===== src/rtl/lsu_pkg.sv =====
// Shared encodings for the load/store unit: access sizes, response error
// codes and the controller state enum.
package lsu_pkg;

   localparam logic [1:0] SIZE_B = 2'b00;
   localparam logic [1:0] SIZE_H = 2'b01;
   localparam logic [1:0] SIZE_W = 2'b10;
   localparam logic [1:0] SIZE_D = 2'b11;

   localparam logic [1:0] ERR_NONE     = 2'b00;
   localparam logic [1:0] ERR_MISALIGN = 2'b01;
   localparam logic [1:0] ERR_TIMEOUT  = 2'b10;
   localparam logic [1:0] ERR_SIZE     = 2'b11;

   typedef enum logic [1:0] {
      IDLE      = 2'd0,
      ISSUE     = 2'd1,
      WAIT_READ = 2'd2,
      RESPOND   = 2'd3
   } lsu_state_e;

endpackage


===== src/rtl/load_store_unit_lane_extract.sv =====
// Combinational load-lane extraction: shift the addressed bytes down to bit 0,
// then sign- or zero-extend from 8/16/32 bits. Dword loads pass through.
module lane_extract
   import lsu_pkg::*;
#(
   parameter int WORD_SIZE = 32
) (
   input  logic [WORD_SIZE-1:0]           data,
   input  logic [$clog2(WORD_SIZE/8)-1:0] offset,
   input  logic [1:0]                     size,
   input  logic                           is_unsigned,
   output logic [WORD_SIZE-1:0]           result
);

   logic [WORD_SIZE-1:0] shifted;
   logic [WORD_SIZE-1:0] mask;
   logic                 sign;

   // A full-width word load keeps mask all ones, so it passes unchanged.
   always_comb begin
      shifted = data >> {offset, 3'b000};
      mask    = '1;
      sign    = 1'b0;
      case (size)
         SIZE_B: begin
            mask = {WORD_SIZE{1'b1}} >> (WORD_SIZE - 8);
            sign = shifted[7];
         end
         SIZE_H: begin
            mask = {WORD_SIZE{1'b1}} >> (WORD_SIZE - 16);
            sign = shifted[15];
         end
         SIZE_W: begin
            mask = {WORD_SIZE{1'b1}} >> (WORD_SIZE - 32);
            sign = shifted[31];
         end
         default: ;
      endcase
      result = (shifted & mask) | ({WORD_SIZE{sign & ~is_unsigned}} & ~mask);
   end

endmodule


===== src/rtl/load_store_unit.sv =====
// Single-outstanding load/store unit: alignment/size checking, byte-lane
// steering, valid/ready memory port with byte enables and a bus timeout.
module load_store_unit
   import lsu_pkg::*;
#(
   parameter int WORD_SIZE      = 32,
   parameter int ADDR_WIDTH     = 32,
   parameter int TIMEOUT_CYCLES = 255
) (
   input  logic                   clk,
   input  logic                   rst,
   input  logic                   req_valid,
   output logic                   req_ready,
   input  logic [ADDR_WIDTH-1:0]  req_addr,
   input  logic [WORD_SIZE-1:0]   req_wdata,
   input  logic                   req_is_store,
   input  logic [1:0]             req_size,
   input  logic                   req_unsigned,
   output logic                   resp_valid,
   output logic [WORD_SIZE-1:0]   resp_data,
   output logic [1:0]             resp_error,
   output logic                   mem_valid,
   input  logic                   mem_ready,
   output logic [ADDR_WIDTH-1:0]  mem_addr,
   output logic                   mem_we,
   output logic [WORD_SIZE/8-1:0] mem_be,
   output logic [WORD_SIZE-1:0]   mem_wdata,
   input  logic                   mem_rvalid,
   input  logic [WORD_SIZE-1:0]   mem_rdata,
   output lsu_state_e             dbg_state
);

   localparam int BYTES = WORD_SIZE / 8;
   localparam int OFF_W = $clog2(BYTES);
   localparam int CNT_W = (TIMEOUT_CYCLES > 1) ? $clog2(TIMEOUT_CYCLES + 1) : 1;
   localparam bit TMO_EN = (TIMEOUT_CYCLES > 0);
   localparam logic [CNT_W-1:0] CNT_LAST = CNT_W'((TIMEOUT_CYCLES > 0) ? TIMEOUT_CYCLES - 1 : 0);

   lsu_state_e            state, state_nxt;
   logic [ADDR_WIDTH-1:0] addr_q;
   logic [WORD_SIZE-1:0]  wdata_q;
   logic [WORD_SIZE-1:0]  resp_data_q;
   logic [WORD_SIZE-1:0]  rdata_ext;
   logic                  store_q;
   logic                  unsigned_q;
   logic [1:0]            size_q;
   logic [1:0]            resp_error_q;
   logic [1:0]            req_err;
   logic [CNT_W-1:0]      tmo_cnt;
   logic                  tmo_hit;
   logic [OFF_W-1:0]      offset;
   logic [7:0]            size_mask;
   logic [BYTES-1:0]      be;

   always_comb begin
      req_err = ERR_NONE;
      if (req_size == SIZE_D && WORD_SIZE == 32) begin
         req_err = ERR_SIZE;
      end else begin
         case (req_size)
            SIZE_H:  if (req_addr[0])        req_err = ERR_MISALIGN;
            SIZE_W:  if (|req_addr[1:0])     req_err = ERR_MISALIGN;
            SIZE_D:  if (|req_addr[2:0])     req_err = ERR_MISALIGN;
            default: ;
         endcase
      end
   end

   // Counter stays cleared outside the bus phase, so it reads zero on ISSUE entry.
   assign tmo_hit = TMO_EN && (tmo_cnt >= CNT_LAST);

   always_ff @(posedge clk or negedge rst) begin
      if (!rst) state <= IDLE;
      else      state <= state_nxt;
   end

   always_comb begin
      state_nxt = state;
      case (state)
         IDLE:      if (req_valid) state_nxt = (req_err == ERR_NONE) ? ISSUE : RESPOND;
         ISSUE: begin
            if (mem_ready)    state_nxt = store_q ? RESPOND : WAIT_READ;
            else if (tmo_hit) state_nxt = RESPOND;
         end
         WAIT_READ: if (mem_rvalid || tmo_hit) state_nxt = RESPOND;
         RESPOND:   state_nxt = IDLE;
         default:   state_nxt = IDLE;
      endcase
   end

   always_ff @(posedge clk or negedge rst) begin
      if (!rst) begin
         addr_q       <= '0;
         wdata_q      <= '0;
         store_q      <= 1'b0;
         unsigned_q   <= 1'b0;
         size_q       <= SIZE_B;
         resp_data_q  <= '0;
         resp_error_q <= ERR_NONE;
         tmo_cnt      <= '0;
      end else begin
         if (state != ISSUE && state != WAIT_READ) tmo_cnt <= '0;
         else if (TMO_EN)                          tmo_cnt <= tmo_cnt + CNT_W'(1);
         case (state)
            IDLE: if (req_valid) begin
               addr_q       <= req_addr;
               wdata_q      <= req_wdata;
               store_q      <= req_is_store;
               unsigned_q   <= req_unsigned;
               size_q       <= req_size;
               resp_data_q  <= '0;
               resp_error_q <= req_err;
            end
            ISSUE: if (!mem_ready && tmo_hit) resp_error_q <= ERR_TIMEOUT;
            WAIT_READ: begin
               if (mem_rvalid)   resp_data_q  <= rdata_ext;
               else if (tmo_hit) resp_error_q <= ERR_TIMEOUT;
            end
            default: ;
         endcase
      end
   end

   assign offset = addr_q[OFF_W-1:0];

   always_comb begin
      case (size_q)
         SIZE_B:  size_mask = 8'h01;
         SIZE_H:  size_mask = 8'h03;
         SIZE_W:  size_mask = 8'h0F;
         default: size_mask = 8'hFF;
      endcase
      be = BYTES'(size_mask) << offset;
   end

   // Replicate store data across lanes so the bus data never depends on offset.
   always_comb begin
      case (size_q)
         SIZE_B:  mem_wdata = {BYTES{wdata_q[7:0]}};
         SIZE_H:  mem_wdata = {(BYTES/2){wdata_q[15:0]}};
         SIZE_W:  mem_wdata = {(WORD_SIZE/32){wdata_q[31:0]}};
         default: mem_wdata = wdata_q;
      endcase
   end

   lane_extract #(.WORD_SIZE(WORD_SIZE)) u_lane_extract (
      .data        (mem_rdata),
      .offset      (offset),
      .size        (size_q),
      .is_unsigned (unsigned_q),
      .result      (rdata_ext)
   );

   assign req_ready  = (state == IDLE);
   assign resp_valid = (state == RESPOND);
   assign resp_data  = resp_data_q;
   assign resp_error = resp_error_q;
   assign mem_valid  = (state == ISSUE);
   assign mem_we     = mem_valid & store_q;
   assign mem_be     = mem_valid ? be : '0;
   assign mem_addr   = {addr_q[ADDR_WIDTH-1:OFF_W], {OFF_W{1'b0}}};
   assign dbg_state  = state;

endmodule


===== config.mk =====
export PLATFORM = ihp-sg13g2
export DESIGN_NAME = load_store_unit
export DESIGN_NICKNAME = d
export VERILOG_FILES = /design/src/rtl/lsu_pkg.sv /design/src/rtl/load_store_unit_lane_extract.sv /design/src/rtl/load_store_unit.sv
export SDC_FILE = /design/constraint.sdc
export NUM_CORES = 1
export LEC_CHECK = 0
export BUFFER_PORTS_ARGS = -buffer_cell sg13g2_buf_2
export CAP_MARGIN = 20
export CORE_ASPECT_RATIO = 1.4
export CORE_MARGIN = 20
export CORE_UTILIZATION = 45
export DETAILED_ROUTE_END_ITERATION = 8
export PLACE_DENSITY = 0.73
export SYNTH_ARGS = -nofsm -noshare
export SYNTH_HDL_FRONTEND = slang
export SYNTH_SLANG_ARGS = --single-unit

===== constraint.sdc =====
create_clock -name clk -period 1.5 [get_ports clk]
set_clock_uncertainty 0.1 [all_clocks]
set_input_delay 0.15 -clock clk [delete_from_list [all_inputs] [get_ports clk]]
set_output_delay 0.15 -clock clk [all_outputs]
set_load 0.01 [all_outputs]

===== ihp-sg13g2_excerpts/config.mk =====
# Some lines of ihp-sg13g2/config.mk
# A value set with ?= is a default, which the design's own settings replace.
export DONT_USE_CELLS += \
sg13g2_lgcp_1 \
sg13g2_sighold \
sg13g2_slgcp_1 \
sg13g2_dfrbp_2
export IO_PLACER_V ?= Metal2
export IO_PLACER_H ?= Metal3
export CORE_MARGIN ?= 17.5
export PLACE_DENSITY ?= 0.65
export MIN_ROUTING_LAYER    ?= Metal2
export MAX_ROUTING_LAYER    ?= Metal5

===== ihp-sg13g2_excerpts/tech.lef =====
# Some lines of ihp-sg13g2/lef/sg13g2_tech.lef
LAYER Metal1
  TYPE ROUTING ;
  DIRECTION HORIZONTAL ;
  PITCH 0.42 ;
  WIDTH 0.16 ;
END Metal1
LAYER Metal2
  TYPE ROUTING ;
  DIRECTION VERTICAL ;
  PITCH 0.48 ;
  WIDTH 0.20 ;
END Metal2
LAYER Metal3
  TYPE ROUTING ;
  DIRECTION HORIZONTAL ;
  PITCH 0.42 ;
  WIDTH 0.20 ;
END Metal3
LAYER Metal4
  TYPE ROUTING ;
  DIRECTION VERTICAL ;
  PITCH 0.48 ;
  WIDTH 0.20 ;
END Metal4
LAYER Metal5
  TYPE ROUTING ;
  DIRECTION HORIZONTAL ;
  PITCH 0.42 ;
  WIDTH 0.20 ;
END Metal5
# Some lines of ihp-sg13g2/lef/sg13g2_stdcell.lef
SITE CoreSite
  CLASS CORE ;
  SIZE 0.48 BY 3.78 ;
END CoreSite

===== ihp-sg13g2_excerpts/setRC.tcl =====
# Some lines of ihp-sg13g2/setRC.tcl
# kohm/um and pF/um, for estimates until the routed wires are extracted.
set_layer_rc -layer Metal2 -resistance 2.53519E-03 -capacitance 1.69121E-04
set_layer_rc -layer Metal3 -resistance 1.54329E-03 -capacitance 1.82832E-04
set_layer_rc -layer Metal4 -resistance 6.31424E-04 -capacitance 1.66454E-04
set_layer_rc -layer Metal5 -resistance 6.84051E-04 -capacitance 8.57431E-05
set_wire_rc -signal -resistance 2.07259E-03 -capacitance 1.73072E-04
set_wire_rc -clock -resistance 2.48603E-03 -capacitance 1.44812E-04

===== ihp-sg13g2_excerpts/cells.lib =====
/* Excerpt of the cell library that the flow read, with its values unchanged. It holds, for a
   selection of cell families, the type with the most instances after synthesis of the first run.
   Some cells of the worst setup path after synthesis of the first run are included. Some of that
   path's arcs have their delay table, in full. Other cells, attributes and tables are omitted. */
/* ihp-sg13g2/lib/sg13g2_stdcell_typ_1p20V_25C.lib */
library (sg13g2_stdcell_typ_1p20V_25C) {
  delay_model : table_lookup;
  capacitive_load_unit (1,pf);
  leakage_power_unit : "1pW";
  time_unit : "1ns";
  voltage_unit : "1V";
  input_threshold_pct_fall : 50;
  input_threshold_pct_rise : 50;
  nom_temperature : 25;
  nom_voltage : 1.2;
  output_threshold_pct_fall : 50;
  output_threshold_pct_rise : 50;
  slew_lower_threshold_pct_fall : 20;
  slew_lower_threshold_pct_rise : 20;
  slew_upper_threshold_pct_fall : 80;
  slew_upper_threshold_pct_rise : 80;
  operating_conditions (sg13g2_stdcell_typ_1p20V_25C) {
    process : 1;
    temperature : 25;
    voltage : 1.2;
  }
  lu_table_template (TIMING_DELAY_7x7ds1) {
    variable_1 : input_net_transition;
    variable_2 : total_output_net_capacitance;
  }
  cell (sg13g2_buf_8) {
    area : 23.5872;
    pin (X) {
      direction : "output";
      function : "A";
      timing () {
        related_pin : "A";
        timing_sense : positive_unate;
        timing_type : combinational;
        cell_fall (TIMING_DELAY_7x7ds1) {
          index_1 ("0.0186, 0.0966, 0.174, 0.3294, 0.6408, 1.263, 2.5074");
          index_2 ("0.001, 0.1872, 0.312, 0.5184, 0.864, 1.44, 2.4");
          values ( \
            "0.0630408, 0.128584, 0.164302, 0.222447, 0.319423, 0.480942, 0.749679", \
            "0.100198, 0.166951, 0.202729, 0.260967, 0.357986, 0.519298, 0.787991", \
            "0.124937, 0.193854, 0.229647, 0.287936, 0.384826, 0.546217, 0.814808", \
            "0.160674, 0.234479, 0.270332, 0.328381, 0.425315, 0.58644, 0.855168", \
            "0.209615, 0.292884, 0.329405, 0.386781, 0.483137, 0.643491, 0.912004", \
            "0.270826, 0.368124, 0.405768, 0.465241, 0.5607, 0.720198, 0.98756", \
            "0.347584, 0.465706, 0.509064, 0.569767, 0.666411, 0.82741, 1.09411" \
          );
        }
      }
    }
    pin (A) {
      direction : "input";
      capacitance : 0.00856578;
    }
  }
  cell (sg13g2_dfrbpq_1) {
    area : 48.9888;
    cell_leakage_power : 510.516;
    pin (Q) {
      direction : "output";
      function : "IQ";
      timing () {
        related_pin : "CLK";
        timing_sense : non_unate;
        timing_type : rising_edge;
        cell_fall (TIMING_DELAY_7x7ds1) {
          index_1 ("0.0186, 0.0966, 0.174, 0.3294, 0.6408, 1.263, 2.5074");
          index_2 ("0.001, 0.0234, 0.039, 0.0648, 0.108, 0.18, 0.3");
          values ( \
            "0.154285, 0.209118, 0.243731, 0.300859, 0.396453, 0.555453, 0.820278", \
            "0.191894, 0.246853, 0.281603, 0.338701, 0.434144, 0.593605, 0.857955", \
            "0.217177, 0.272107, 0.306819, 0.363899, 0.459339, 0.618299, 0.883161", \
            "0.253708, 0.308658, 0.343414, 0.400468, 0.495945, 0.654813, 0.919667", \
            "0.304544, 0.359502, 0.394272, 0.451322, 0.546755, 0.705678, 0.97054", \
            "0.373717, 0.428682, 0.463415, 0.520528, 0.615938, 0.774976, 1.03977", \
            "0.460282, 0.51517, 0.549932, 0.607023, 0.702482, 0.861511, 1.12629" \
          );
        }
      }
    }
    pin (CLK) {
      direction : "input";
      capacitance : 0.00276968;
    }
    pin (D) {
      direction : "input";
      capacitance : 0.00141962;
    }
    pin (RESET_B) {
      direction : "input";
      capacitance : 0.00508666;
    }
    ff (IQ,IQN) {
      clear : "RESET_B'";
      clocked_on : "CLK";
      next_state : "D";
    }
  }
  cell (sg13g2_mux2_1) {
    area : 18.144;
    cell_leakage_power : 246.339;
    pin (X) {
      direction : "output";
      function : "(!S*A0)+(S*A1)";
    }
    pin (A0) {
      direction : "input";
      capacitance : 0.00278055;
    }
    pin (A1) {
      direction : "input";
      capacitance : 0.00288461;
    }
    pin (S) {
      direction : "input";
      capacitance : 0.00505031;
    }
  }
  cell (sg13g2_nand2_1) {
    area : 7.2576;
    cell_leakage_power : 81.2456;
    pin (Y) {
      direction : "output";
      function : "!(A*B)";
    }
    pin (A) {
      direction : "input";
      capacitance : 0.00288593;
    }
    pin (B) {
      direction : "input";
      capacitance : 0.00297812;
    }
  }
  cell (sg13g2_or3_2) {
    area : 14.5152;
    pin (X) {
      direction : "output";
      function : "(A+B+C)";
      timing () {
        related_pin : "C";
        timing_sense : positive_unate;
        timing_type : combinational;
        cell_fall (TIMING_DELAY_7x7ds1) {
          index_1 ("0.0186, 0.0966, 0.174, 0.3294, 0.6408, 1.263, 2.5074");
          index_2 ("0.001, 0.0468, 0.078, 0.1296, 0.216, 0.36, 0.6");
          values ( \
            "0.14715, 0.238257, 0.279294, 0.340483, 0.438591, 0.598889, 0.86539", \
            "0.176926, 0.267841, 0.309214, 0.370601, 0.46869, 0.629068, 0.895195", \
            "0.204113, 0.29589, 0.336976, 0.398735, 0.496968, 0.657509, 0.925375", \
            "0.248011, 0.342316, 0.383738, 0.445965, 0.544819, 0.705832, 0.972236", \
            "0.312144, 0.412089, 0.45431, 0.516736, 0.615186, 0.776284, 1.04263", \
            "0.394661, 0.50913, 0.552469, 0.617019, 0.712587, 0.872706, 1.13856", \
            "0.506949, 0.639821, 0.688314, 0.752884, 0.856087, 1.0158, 1.28081" \
          );
        }
      }
    }
    pin (A) {
      direction : "input";
      capacitance : 0.00258569;
    }
    pin (B) {
      direction : "input";
      capacitance : 0.00252154;
    }
    pin (C) {
      direction : "input";
      capacitance : 0.00239671;
    }
  }
}

### The excerpt's cells in the synthesized netlist of the first run

Instances and area:

| cell | number | area (sq um) |
|---|---|---|
| dfrbpq_1 | 112 | 5486.7 |
| mux2_1 | 111 | 2014.0 |
| nand2_1 | 55 | 399.2 |
| buf_8 | 6 | 141.5 |
| or3_2 | 1 | 14.5 |
| types not in the excerpt (27) | 223 | 2116.5 |
| total | 508 | 10172.4 |

### Worst setup path after synthesis of the first run, arc by arc

No wires, ideal clock.

| launch | value |
|---|---|
| path type | register to register |
| launch clock arrival | 0.0000 ns |

Arc by arc:

| cell | pins | edge in and out | slew at the input (ns) | load (pF) | arc delay (ns) |
|---|---|---|---|---|---|
| dfrbpq_1 | CLK -> Q | rise -> fall | 0.0000 | 0.0184 | 0.1879 |
| buf_8 | A -> X | fall -> fall | 0.0644 | 0.0213 | 0.0921 |
| nand3b_1 | A_N -> Y | fall -> fall | 0.0251 | 0.0036 | 0.0944 |
| buf_4 | A -> X | fall -> fall | 0.0632 | 0.0183 | 0.0960 |
| or3_2 | C -> X | fall -> fall | 0.0304 | 0.0026 | 0.1548 |
| a21o_1 | B1 -> X | fall -> fall | 0.0402 | 0.0036 | 0.1065 |
| buf_4 | A -> X | fall -> fall | 0.0294 | 0.0255 | 0.0846 |
| buf_8 | A -> X | fall -> fall | 0.0345 | 0.0284 | 0.0803 |
| nand2_1 | A -> Y | fall -> rise | 0.0267 | 0.0014 | 0.0261 |

| at the end point | value |
|---|---|
| arrival time | 0.9227 ns |
| data required time | 1.2806 ns |
| slack | 0.3579 ns |

==> flow_metrics.py, run 1 <==
metrics = {
    "sta": {
        "finalMaxSlewViolations": 0,
        "worst_pin_slew_ns": 0.356,
        "fmax_mhz": 712,
        "period_minus_slack_ns": 1.40,
        "finalSetupViolations": 0,
        "drv_fanout": 1,
        "period_share_pct": 93.7,
        "holdWs_ns": 0.0384,
        "grt_setup_unrepaired": "false",
        "finalSetupTns_ns": 0,
        "relSlewSlack_pct": 85.8,
        "finalHoldViolCount": 0,
    },
    "min_path": {
        "whs_endpoint": "dbg_state[0]",
        "hold_class": "in2reg",
        "holdPathStages": 3,
        "hold_path.startpoint": "mem_rvalid",
    },
    "detailed_routing": {
        "drt-initial-drc-count": 311,
        "ant_nets": 0,
        "drc": 0,
        "route.top_layer_used": "Metal4",
        "routed_wl_um": 26900,
        "via_per_inst": 6.07,
        "wl_metal2_um": 14100,
        "dr_wl_metal3_um": 11400,
        "wl_per_cell_um": 33.5,
        "first_pass_iters": 4,
        "wl_metal4_um": 1360,
        "vias": 4886,
    },
    "setup_path": {
        "worstPathRequired_ns": 1.25,
        "critical_path_arrival_ns": 1.15,
        "worstReg2RegEnd": "resp_data[20]",
        "crit_type": "reg2out",
        "setup.worst_path.end_class": "primary output",
        "rr_startpoint": "dbg_state[0]",
        "startpoint_type": "flop",
        "r2r_cells": 5,
        "r2r_setup_slack_ns": 0.15,
        "path_max_fanout": 8,
    },
    "placed_design": {
        "portBuffers": 210,
        "dp.final_hpwl_um": 20000,
        "place_area_mm2": 0.0119,
        "place_congestion": 0.605,
    },
    "finish": {
        "final_cell_mix": "221 x buf_2, 112 x dfrbpq_1, 111 x mux2_1, 76 x dlygate4sd3_1, 55 x nand2_1",
        "nets": 912,
        "mostFrequentLayoutCell": "buf_2",
        "final_cell_area_mm2": 0.0140,
        "diodes": 0,
        "drive_gt1_share_pct": 31.4,
        "fin_util_pct": 63.4,
        "syn2layout_area_growth_pct": 37.3,
    },
    "logic_synthesis": {
        "ys_ff_latch": 112,
        "netlist_instances": 508,
        "ys_types": 32,
        "seq_area_frac_synth_pct": 53.9,
        "syn_area_mm2": 0.0102,
        "syn_area_per_cell_um2": 20.0,
        "yosys_warnings": 1,
    },
    "pwr": {
        "leakage_nw": 643,
        "power_density_mw_per_mm2": 986,
        "power_w": 0.0138,
        "ir_drop_mv": 15.4,
    },
    "global_routing": {
        "grt_pass1_wl_um": 39400,
        "grt_max_degree": 17,
        "grtUsageTotal_pct": 9.71,
        "grt_pass1_vias": 5128,
        "antenna_found_initial": 0,
        "overflow": 0,
    },
    "clock_tree": {
        "tritoncts": "done",
        "h-tree-depth": 4,
        "clockBufferDepth": 2,
        "cts_buffers": 17,
        "clk_pin_slew_ns": 0.03,
        "insertion_delay_ns": 0.29,
        "cts_root_buf": "buf_8",
        "clock-sinks": 112,
    },
    "run_status": {
        "violations": "max-fanout violations",
        "status": "complete, but fails checks",
    },
    "die": {
        "ios": 213,
        "tapCellCount": 0,
        "die_h_um": 218,
        "die_x_um": 167,
        "die_area_mm2": 0.0364,
        "start_util_pct": 46.2,
        "row_count": 46,
        "core_mm2": 0.0220,
    },
    "run": {
        "maxCapViolCount": 0,
    },
}
## worst max-delay path: stages, from the launching register on
cell and delay (ns):
dfrbpq_1 0.24, buf_2 0.17, buf_2 0.17, mux2_1 0.19, buf_2 0.09
## logic make-up after synthesis
kind of cell	synth area share, %
AND/OR/NAND/NOR	10.7
flip-flops	53.9
multiplexers	19.8
buffers and inverters	7.08
AO/OA/AOI/OAI	7.27
XOR/XNOR	1.14
other	0.0713
## Yosys cell counts (all sizes together)
library cell | instances | share of area [%]
a21o | 10 | 1.2
a21oi | 21 | 1.9
a22oi | 25 | 2.7
and2 | 4 | 0.36
and3 | 1 | 0.12
and4 | 2 | 0.29
buf | 73 | 6.7
dfrbpq | 112 | 54
inv | 7 | 0.37
mux2 | 111 | 20
nand2 | 57 | 4.1
nand2b | 9 | 0.80
nand3 | 2 | 0.18
nand3b | 10 | 1.2
nand4 | 1 | 0.11
nor2 | 16 | 1.2
nor2b | 13 | 1.2
nor3 | 6 | 0.61
nor4 | 1 | 0.21
o21ai | 16 | 1.4
or3 | 1 | 0.14
or4 | 1 | 0.16
tielo | 1 | 0.071
xnor2 | 2 | 0.29
xor2 | 6 | 0.86
## registers in the layout, summed over array words and instances (netlist names)
name and count:
addr_q 32, resp_data 32, wdata_q 32, tmo_cnt 8, dbg_state 2, resp_error 2, size_q 2, store_q 1
unsigned_q 1
## repair_timing
item,in CTS,in global routing
endpoints found under the hold margin,76,0
setup endpoints to repair,8,12
cloned,0,0
resized for setup,4,6
hold buffers,76,0
setup buffers,0,0
## worst max path at each step
stage                          to         start  depth (start not counted)  slack, ns
finish              mem_wdata[17]     size_q[1]                          4        0.1
global route            mem_be[3]     addr_q[0]                          5       0.02
CTS                     mem_be[3]     addr_q[0]                          5      0.005
detailed placement  resp_data[20]  dbg_state[0]                          5       0.18
global placement    resp_data[24]  dbg_state[0]                          5       0.23
floorplan           resp_data[21]  dbg_state[0]                          8       0.36
## metrics by stage
stage | setup slack (ns) | cells
floorplan | 0.358 | 509
global route | 0.0213 | 805
detailed placement | 0.179 | 712
global placement | 0.227 | 711
CTS | 0.00457 | 805
finish | 0.0952 | 805
## layer usage
layer,GRT usage [%],vias to the layer above
Metal1,-,2402
Metal3,14.4,160
Metal4,0.578,0
Metal2,25.2,2324
Metal5,0,-
## area by class of cell
type,count,area (um^2)
Clock buffer,17,749
Sequential cell,112,5490
Multi-Input combinational cell,315,3960
Tie cell,2,14.5
Fill cell,995,8070
Timing Repair Buffer,352,3720
Inverter,7,38.1
## power by group
| group | internal, W | switching [W] |
|---|---|---|
| Combinational | 0.00257 | 0.00225 |
| Sequential | 0.00593 | 0.000633 |
| Clock | 0.00160 | 0.000805 |
| Total | 0.0101 | 0.00369 |
No activity file was read; power rests on OpenSTA's default activity.
==> run 2, diff against run 1 <==
- ABC_AREA: default -> 1
- PLACE_DENSITY: 0.73 -> 0.72
==> run 2 against run 1 <==
  * The run still ends with max-fanout violations unresolved
  * Sequential share of layout area down 0.69 points
  * Routed wire length up 0.18%
  * Non-clock buffer count up 1
  * Via count up 6.2%
  * Total power down 0.76%
  * Synthesized cell count up 25%
  * Flip-flop and latch count unchanged
  * Register-to-register slack better by 0.05 ns
  * Synthesized area up 4.4%
  * Critical endpoint is now mem_wdata[15]
  * Worst setup slack better by 0.015 ns
  * Largest power group unchanged
  * First-iteration DRC count down 16%
==> flow_metrics.py, run 2 <==
metrics = {
    "sta": {
        "finalMaxSlewViolations": 0,
        "period_minus_slack_ns": 1.39,
        "worst_pin_slew_ns": 0.265,
        "fmax_mhz": 720,
        "finalSetupTns_ns": 0,
        "finalSetupViolations": 0,
        "finalHoldViolCount": 0,
        "relSlewSlack_pct": 89.4,
        "grt_setup_unrepaired": "false",
        "drv_fanout": 1,
        "period_share_pct": 92.6,
    },
    "logic_synthesis": {
        "netlist_instances": 637,
        "synth_compound_area_share_pct": 8.02,
        "synthFlopType": "dfrbpq_1",
        "yosysMostFrequentCell": "dfrbpq_1",
        "synth_common_cells": "112 x dfrbpq_1, 109 x nand2_1, 66 x o21ai_1",
        "synth_comb_area_leader": "simple AND/OR/NAND/NOR gates",
        "netlist_top_cells_area": "dfrbpq_1 52%, mux2_1 11%, nand2_1 7.5%",
        "seq_area_frac_synth_pct": 51.7,
        "syn_area_per_cell_um2": 16.7,
        "yosys.area.top_type": "dfrbpq_1",
        "synth_top_area_share_pct": 51.7,
        "yosys_warnings": 1,
        "synthXorXnorAreaFrac_pct": 0.137,
        "syn_area_mm2": 0.0106,
        "synthSimpleGateAreaFrac_pct": 17.4,
        "synth_mux_area_share_pct": 12.3,
        "ys_types": 29,
        "ys_ff_latch": 112,
    },
    "setup_path": {
        "cp_num_buf_inv": 3,
        "path_max_fanout": 8,
        "startpoint": "size_q[1]",
        "worstPathRequired_ns": 1.25,
        "slowest_stage": "dfrbpq_2",
        "cp_common_cell": "buf_2",
        "rr_startpoint": "addr_q[0]",
        "crit_type": "reg2out",
        "worstReg2RegEnd": "resp_data[12]",
        "setup.worst_path.end_class": "primary output",
        "cp.depth": 5,
        "r2r_setup_slack_ns": 0.20,
        "slowest_delay_ns": 0.22,
        "critical_path_arrival_ns": 1.14,
        "crit_end": "mem_wdata[15]",
        "startpoint_type": "flop",
        "path_cells": "nor2_2 > buf_2 > buf_2 > o21ai_1 > buf_2",
        "path_delay_family": "buffers and inverters",
        "r2r_cells": 9,
    },
    "detailed_routing": {
        "wl_per_cell_um": 28.9,
        "routed_wl_um": 27000,
        "vias": 5189,
        "via_per_inst": 5.56,
        "drt-initial-drc-count": 261,
        "first_pass_iters": 4,
        "ant_nets": 0,
        "drc": 0,
    },
    "clock_tree": {
        "cts_root_buf": "buf_8",
        "h-tree-depth": 4,
        "cts_buffers": 17,
        "tritoncts": "done",
        "clk_pin_slew_ns": 0.03,
        "insertion_delay_ns": 0.30,
        "clockBufferDepth": 2,
        "clock-sinks": 112,
    },
    "global_routing": {
        "metal4_usage_pct": 0,
        "overflow": 0,
        "antenna_found_initial": 0,
        "grt-busiest-layer": "Metal2",
        "grt_pass1_vias": 5467,
        "use_metal3_pct": 15.4,
        "grt_max_degree": 17,
        "grt_pass1_wl_um": 39600,
        "grtUsageTotal_pct": 9.59,
        "metal2_usage_pct": 23.9,
    },
    "die": {
        "tapCellCount": 0,
        "row_count": 47,
        "ios": 213,
        "core_mm2": 0.0230,
        "die_x_um": 170,
        "die_area_mm2": 0.0377,
        "die_h_um": 222,
        "start_util_pct": 46.1,
    },
    "pwr": {
        "leakage_nw": 666,
        "power_density_mw_per_mm2": 961,
        "ir_drop_mv": 13.1,
    },
    "placed_design": {
        "dp.cells": 846,
        "place_area_mm2": 0.0123,
        "place_congestion": 0.612,
        "portBuffers": 210,
        "dp.final_hpwl_um": 20700,
    },
    "finish": {
        "nets": 1040,
        "mostFrequentLayoutCell": "buf_2",
        "stdcell_count": 933,
        "diodes": 0,
        "final_cell_area_mm2": 0.0142,
        "drive_gt1_share_pct": 30.1,
        "final_cell_mix": "220 x buf_2, 109 x dfrbpq_1, 108 x nand2_1, 68 x dlygate4sd3_1, 66 x o21ai_1",
        "syn2layout_area_growth_pct": 34.0,
    },
    "run_status": {
        "violations": "max-fanout violations",
        "status": "complete, but fails checks",
    },
    "min_path": {
        "hold_class": "in2reg",
    },
    "run": {
        "maxCapViolCount": 0,
    },
}
## run 2: what timing repair did
item	CTS	global route
setup buffers	0	2
endpoints found under the hold margin	69	0
pin swaps	0	1
setup endpoints to repair	10	23
gates resized for setup	3	9
hold buffers	68	0
## run 2: worst min-delay path by stage
stage                       from           end  slack (ns)  cells past startpoint
finish              mem_rdata[6]  resp_data[6]        0.03                      5
global route        mem_rdata[0]  resp_data[0]        0.02                      5
CTS                 mem_rdata[0]  resp_data[0]        0.02                      5
detailed placement    tmo_cnt[0]    tmo_cnt[0]        0.16                      1
global placement      tmo_cnt[0]    tmo_cnt[0]        0.17                      1
floorplan                    rst     addr_q[0]        0.15                      0
## run 2: metrics by stage
stage	utilization [%]	setup slack (ns)	hold slack [ns]	total power [W]
after detailed placement	53.5	0.142	0.165	0.0110
after floorplan	-	0.341	0.146	0.00939
after global routing	61.8	0.00698	0.0156	0.0144
final	61.8	0.110	0.0317	0.0137
after CTS	61.6	0.0170	0.0159	0.0136
after global placement	53.5	0.169	0.165	0.0110
## run 2: report_power, final
group | switching (W) | internal [W] | total, W
Sequential | 0.000536 | 0.00582 | 0.00635
Combinational | 0.00257 | 0.00232 | 0.00489
Clock | 0.000835 | 0.00160 | 0.00243
Total | 0.00394 | 0.00973 | 0.0137
## run 2: cell type report
cell class | count | area (um^2)
inverters | 60 | 334
repair buffers | 353 | 3630
clock buffers | 17 | 749
fillers | 1169 | 8790
multi-input cells | 389 | 4020
flip-flops and latches | 112 | 5490
tie cells | 2 | 14.5
## run 2: worst reg2reg max path, stage delays in order, from the launching register on
cell	delay (ns)
dfrbpq_2	0.23
inv_4	0.06
buf_1	0.14
nand4_1	0.12
nand3_1	0.09
nand3_1	0.10
buf_1	0.17
nand2_1	0.07
nand2_1	0.06
nand2_1	0.04
## run 2: routing by layer
| metal | routed length, um | vias to the layer above | share of wire (%) |
|---|---|---|---|
| Metal1 | - | 2710 | - |
| Metal2 | 14000 | 2388 | 52 |
| Metal3 | 12500 | 91 | 46 |
| Metal4 | 523 | 0 | 1.9 |
| Metal5 | 0 | - | 0 |
## run 2: logic make-up after synthesis
| kind of cell | count (synthesis) |
|---|---|
| muxes | 71 |
| and+or+nand+nor | 224 |
| other | 1 |
| AOI/OAI and AO/OA | 93 |
| DFF | 112 |
| xor gates and xnor gates | 1 |
| buffers and inverters | 135 |
==> run 3, diff against run 2 <==
--- a/constraint.sdc
+++ b/constraint.sdc
@@ -4,2 +4,2 @@
 set_output_delay 0.15 -clock clk [all_outputs]
-set_load 0.01 [all_outputs]
+set_load 0.1 [all_outputs]
==> run 3 against run 2 <==
  * The run still ends with max-fanout violations unresolved
  * Sequential share of layout area fell by 2.7 points
  * Clock power rose by 5%
  * Worst setup slack lost 0.032 ns
  * Flip-flop and latch count stayed put
  * Hold slack lost 0.0016 ns
  * Clock-buffer cell count grew 13
  * Routed wire length rose by 7.1%
  * Non-clock buffer count increased by 6
  * Utilization grew 4.6 points
  * Combinational power is 130% higher
  * Sequential power is 0.8% higher
  * Cell count up 2.0%
==> flow_metrics.py, run 3 (synthesis results as in run 2) <==
metrics = {
    "sta": {
        "period_minus_slack_ns": 1.42,
        "drv_fanout": 1,
        "period_share_pct": 94.8,
        "finalMaxSlewViolations": 0,
        "worst_pin_slew_ns": 0.301,
        "setup_ws_ns": 0.0781,
        "relSlewSlack_pct": 88.0,
        "grt_setup_unrepaired": "false",
        "fmax_mhz": 703,
        "finalHoldViolCount": 0,
        "finalSetupViolations": 0,
        "holdWs_ns": 0.0301,
        "finalSetupTns_ns": 0,
    },
    "pwr": {
        "leakage_nw": 643,
        "power_density_mw_per_mm2": 1330,
        "sw_frac_of_total_pct": 44.2,
        "sequentialPowerShare_pct": 31.5,
        "power_frac_comb_pct": 55.9,
        "intPower_w": 0.0114,
        "p_sw_w": 0.00898,
        "p_clk_share_pct": 12.6,
        "ir_drop_mv": 18.7,
    },
    "run_status": {
        "violations": "max-fanout violations",
        "status": "complete, but fails checks",
    },
    "detailed_routing": {
        "first_pass_iters": 5,
        "routed_wl_um": 28900,
        "vias": 5448,
        "drc": 0,
        "ant_nets": 0,
        "drt-initial-drc-count": 274,
        "via_per_inst": 5.72,
        "wl_per_cell_um": 30.4,
    },
    "finish": {
        "fin_util_pct": 66.4,
        "mostFrequentLayoutCell": "buf_2",
        "syn2layout_area_growth_pct": 44.0,
        "final_cell_area_mm2": 0.0153,
        "nets": 1046,
        "diodes": 0,
        "nFillCells": 1037,
        "drive_gt1_share_pct": 31.2,
        "final_cell_mix": "202 x buf_2, 108 x nand2_1, 108 x dfrbpq_1, 70 x buf_1, 69 x dlygate4sd3_1",
    },
    "min_path": {
        "hold_class": "in2reg",
        "hold_path.startpoint": "mem_rdata[0]",
        "holdPathStages": 5,
    },
    "placed_design": {
        "dp_slack_ns": 0.127,
        "dp.final_hpwl_um": 21700,
        "place_area_mm2": 0.0132,
        "place_congestion": 0.632,
        "portBuffers": 210,
    },
    "clock_tree": {
        "cts_buffers": 17,
        "cts_root_buf": "buf_8",
        "clk_pin_slew_ns": 0.03,
        "clock-sinks": 112,
        "tritoncts": "done",
        "insertion_delay_ns": 0.30,
        "clockBufferDepth": 2,
        "h-tree-depth": 4,
    },
    "die": {
        "start_util_pct": 46.1,
        "tapCellCount": 0,
        "die_x_um": 170,
        "die_area_mm2": 0.0377,
        "ios": 213,
        "row_count": 47,
        "core_mm2": 0.0230,
        "die_h_um": 222,
    },
    "setup_path": {
        "r2r_setup_slack_ns": 0.13,
        "worstPathRequired_ns": 1.25,
        "setup.worst_path.end_class": "primary output",
        "crit_type": "reg2out",
        "rr_startpoint": "size_q[1]",
        "startpoint_type": "flop",
        "critical_path_arrival_ns": 1.17,
        "r2r_cells": 9,
        "startpoint": "addr_q[1]",
        "path_max_fanout": 6,
    },
    "global_routing": {
        "overflow": 0,
        "grt_max_degree": 17,
        "antenna_found_initial": 0,
        "grt_pass1_vias": 5618,
        "grt_pass1_wl_um": 42400,
        "grtUsageTotal_pct": 10.3,
    },
    "run": {
        "maxCapViolCount": 0,
    },
}
## run 3: cell count changes in the layout (fill, tap and decap cells not counted), moves of 2 or more
cell	change
nor2_2	+2
buf_1	+9
nor2_1	-2
inv_1	-2
buf_2	-18
buf_4	+3
buf_16	+23
## run 3: path summary, 6_finish.rpt
| path | to |
|---|---|
| setup reg to reg | resp_data[19] |
| hold / removal | resp_data[0] |
| min in group asynchronous | addr_q[10] |
| hold reg to reg | tmo_cnt[0] |
| max in group asynchronous | addr_q[22] |
| setup / recovery | mem_be[2] |
## run 3: metrics by stage
stage | power (W) | instances
final | 0.0203 | 952
after global routing | 0.0210 | 952
after CTS | 0.0202 | 946
after detailed placement | 0.0175 | 845
after global placement | 0.0173 | 845
after floorplan | 0.0141 | 638
## run 3: critical path: stages, from the launching register on
cell and delay [ns]:
dfrbpq_1 0.26, buf_8 0.12, nor2_1 0.06, a221oi_1 0.27
buf_16 0.17
## run 3: per-layer routing
metal   routed length, um  GRT usage [%]  share of wire [%]  up-vias
Metal3              13300           16.0                 46      173
Metal1                  -              -                  -     2735
Metal4               1100          0.306                3.8        2
Metal5                 16              0              0.055        -
Metal2              14500           26.2                 50     2538
## run 3: area by class of cell
type	instances	area (um^2)	share of cell area (%)
multi-input combinational	389	4030	26.4
tie	2	14.5	0.0950
inverter	60	341	2.23
timing repair buffer	359	4560	29.8
clock buffer	30	844	5.52
sequential	112	5490	35.9
## run 3: timing repair
| item | 4_1_cts | 5_1_grt |
|---|---|---|
| setup endpoints to repair | 8 | 19 |
| pin swaps | 3 | 5 |
| setup buffers | 2 | 6 |
| hold buffers | 69 | 0 |
| gates resized for setup | 5 | 6 |
| endpoints found under the hold margin | 70 | 0 |
## run 3: power groups by stage
stage	clock network [W]	registers, W	logic (W)
2_1_floorplan	0	0.00733	0.00675
3_3_place_gp	0	0.00637	0.0109
3_5_place_dp	0	0.00640	0.0111
4_1_cts	0.00258	0.00638	0.0112
5_1_grt	0.00269	0.00651	0.0118
6_report	0.00256	0.00640	0.0114
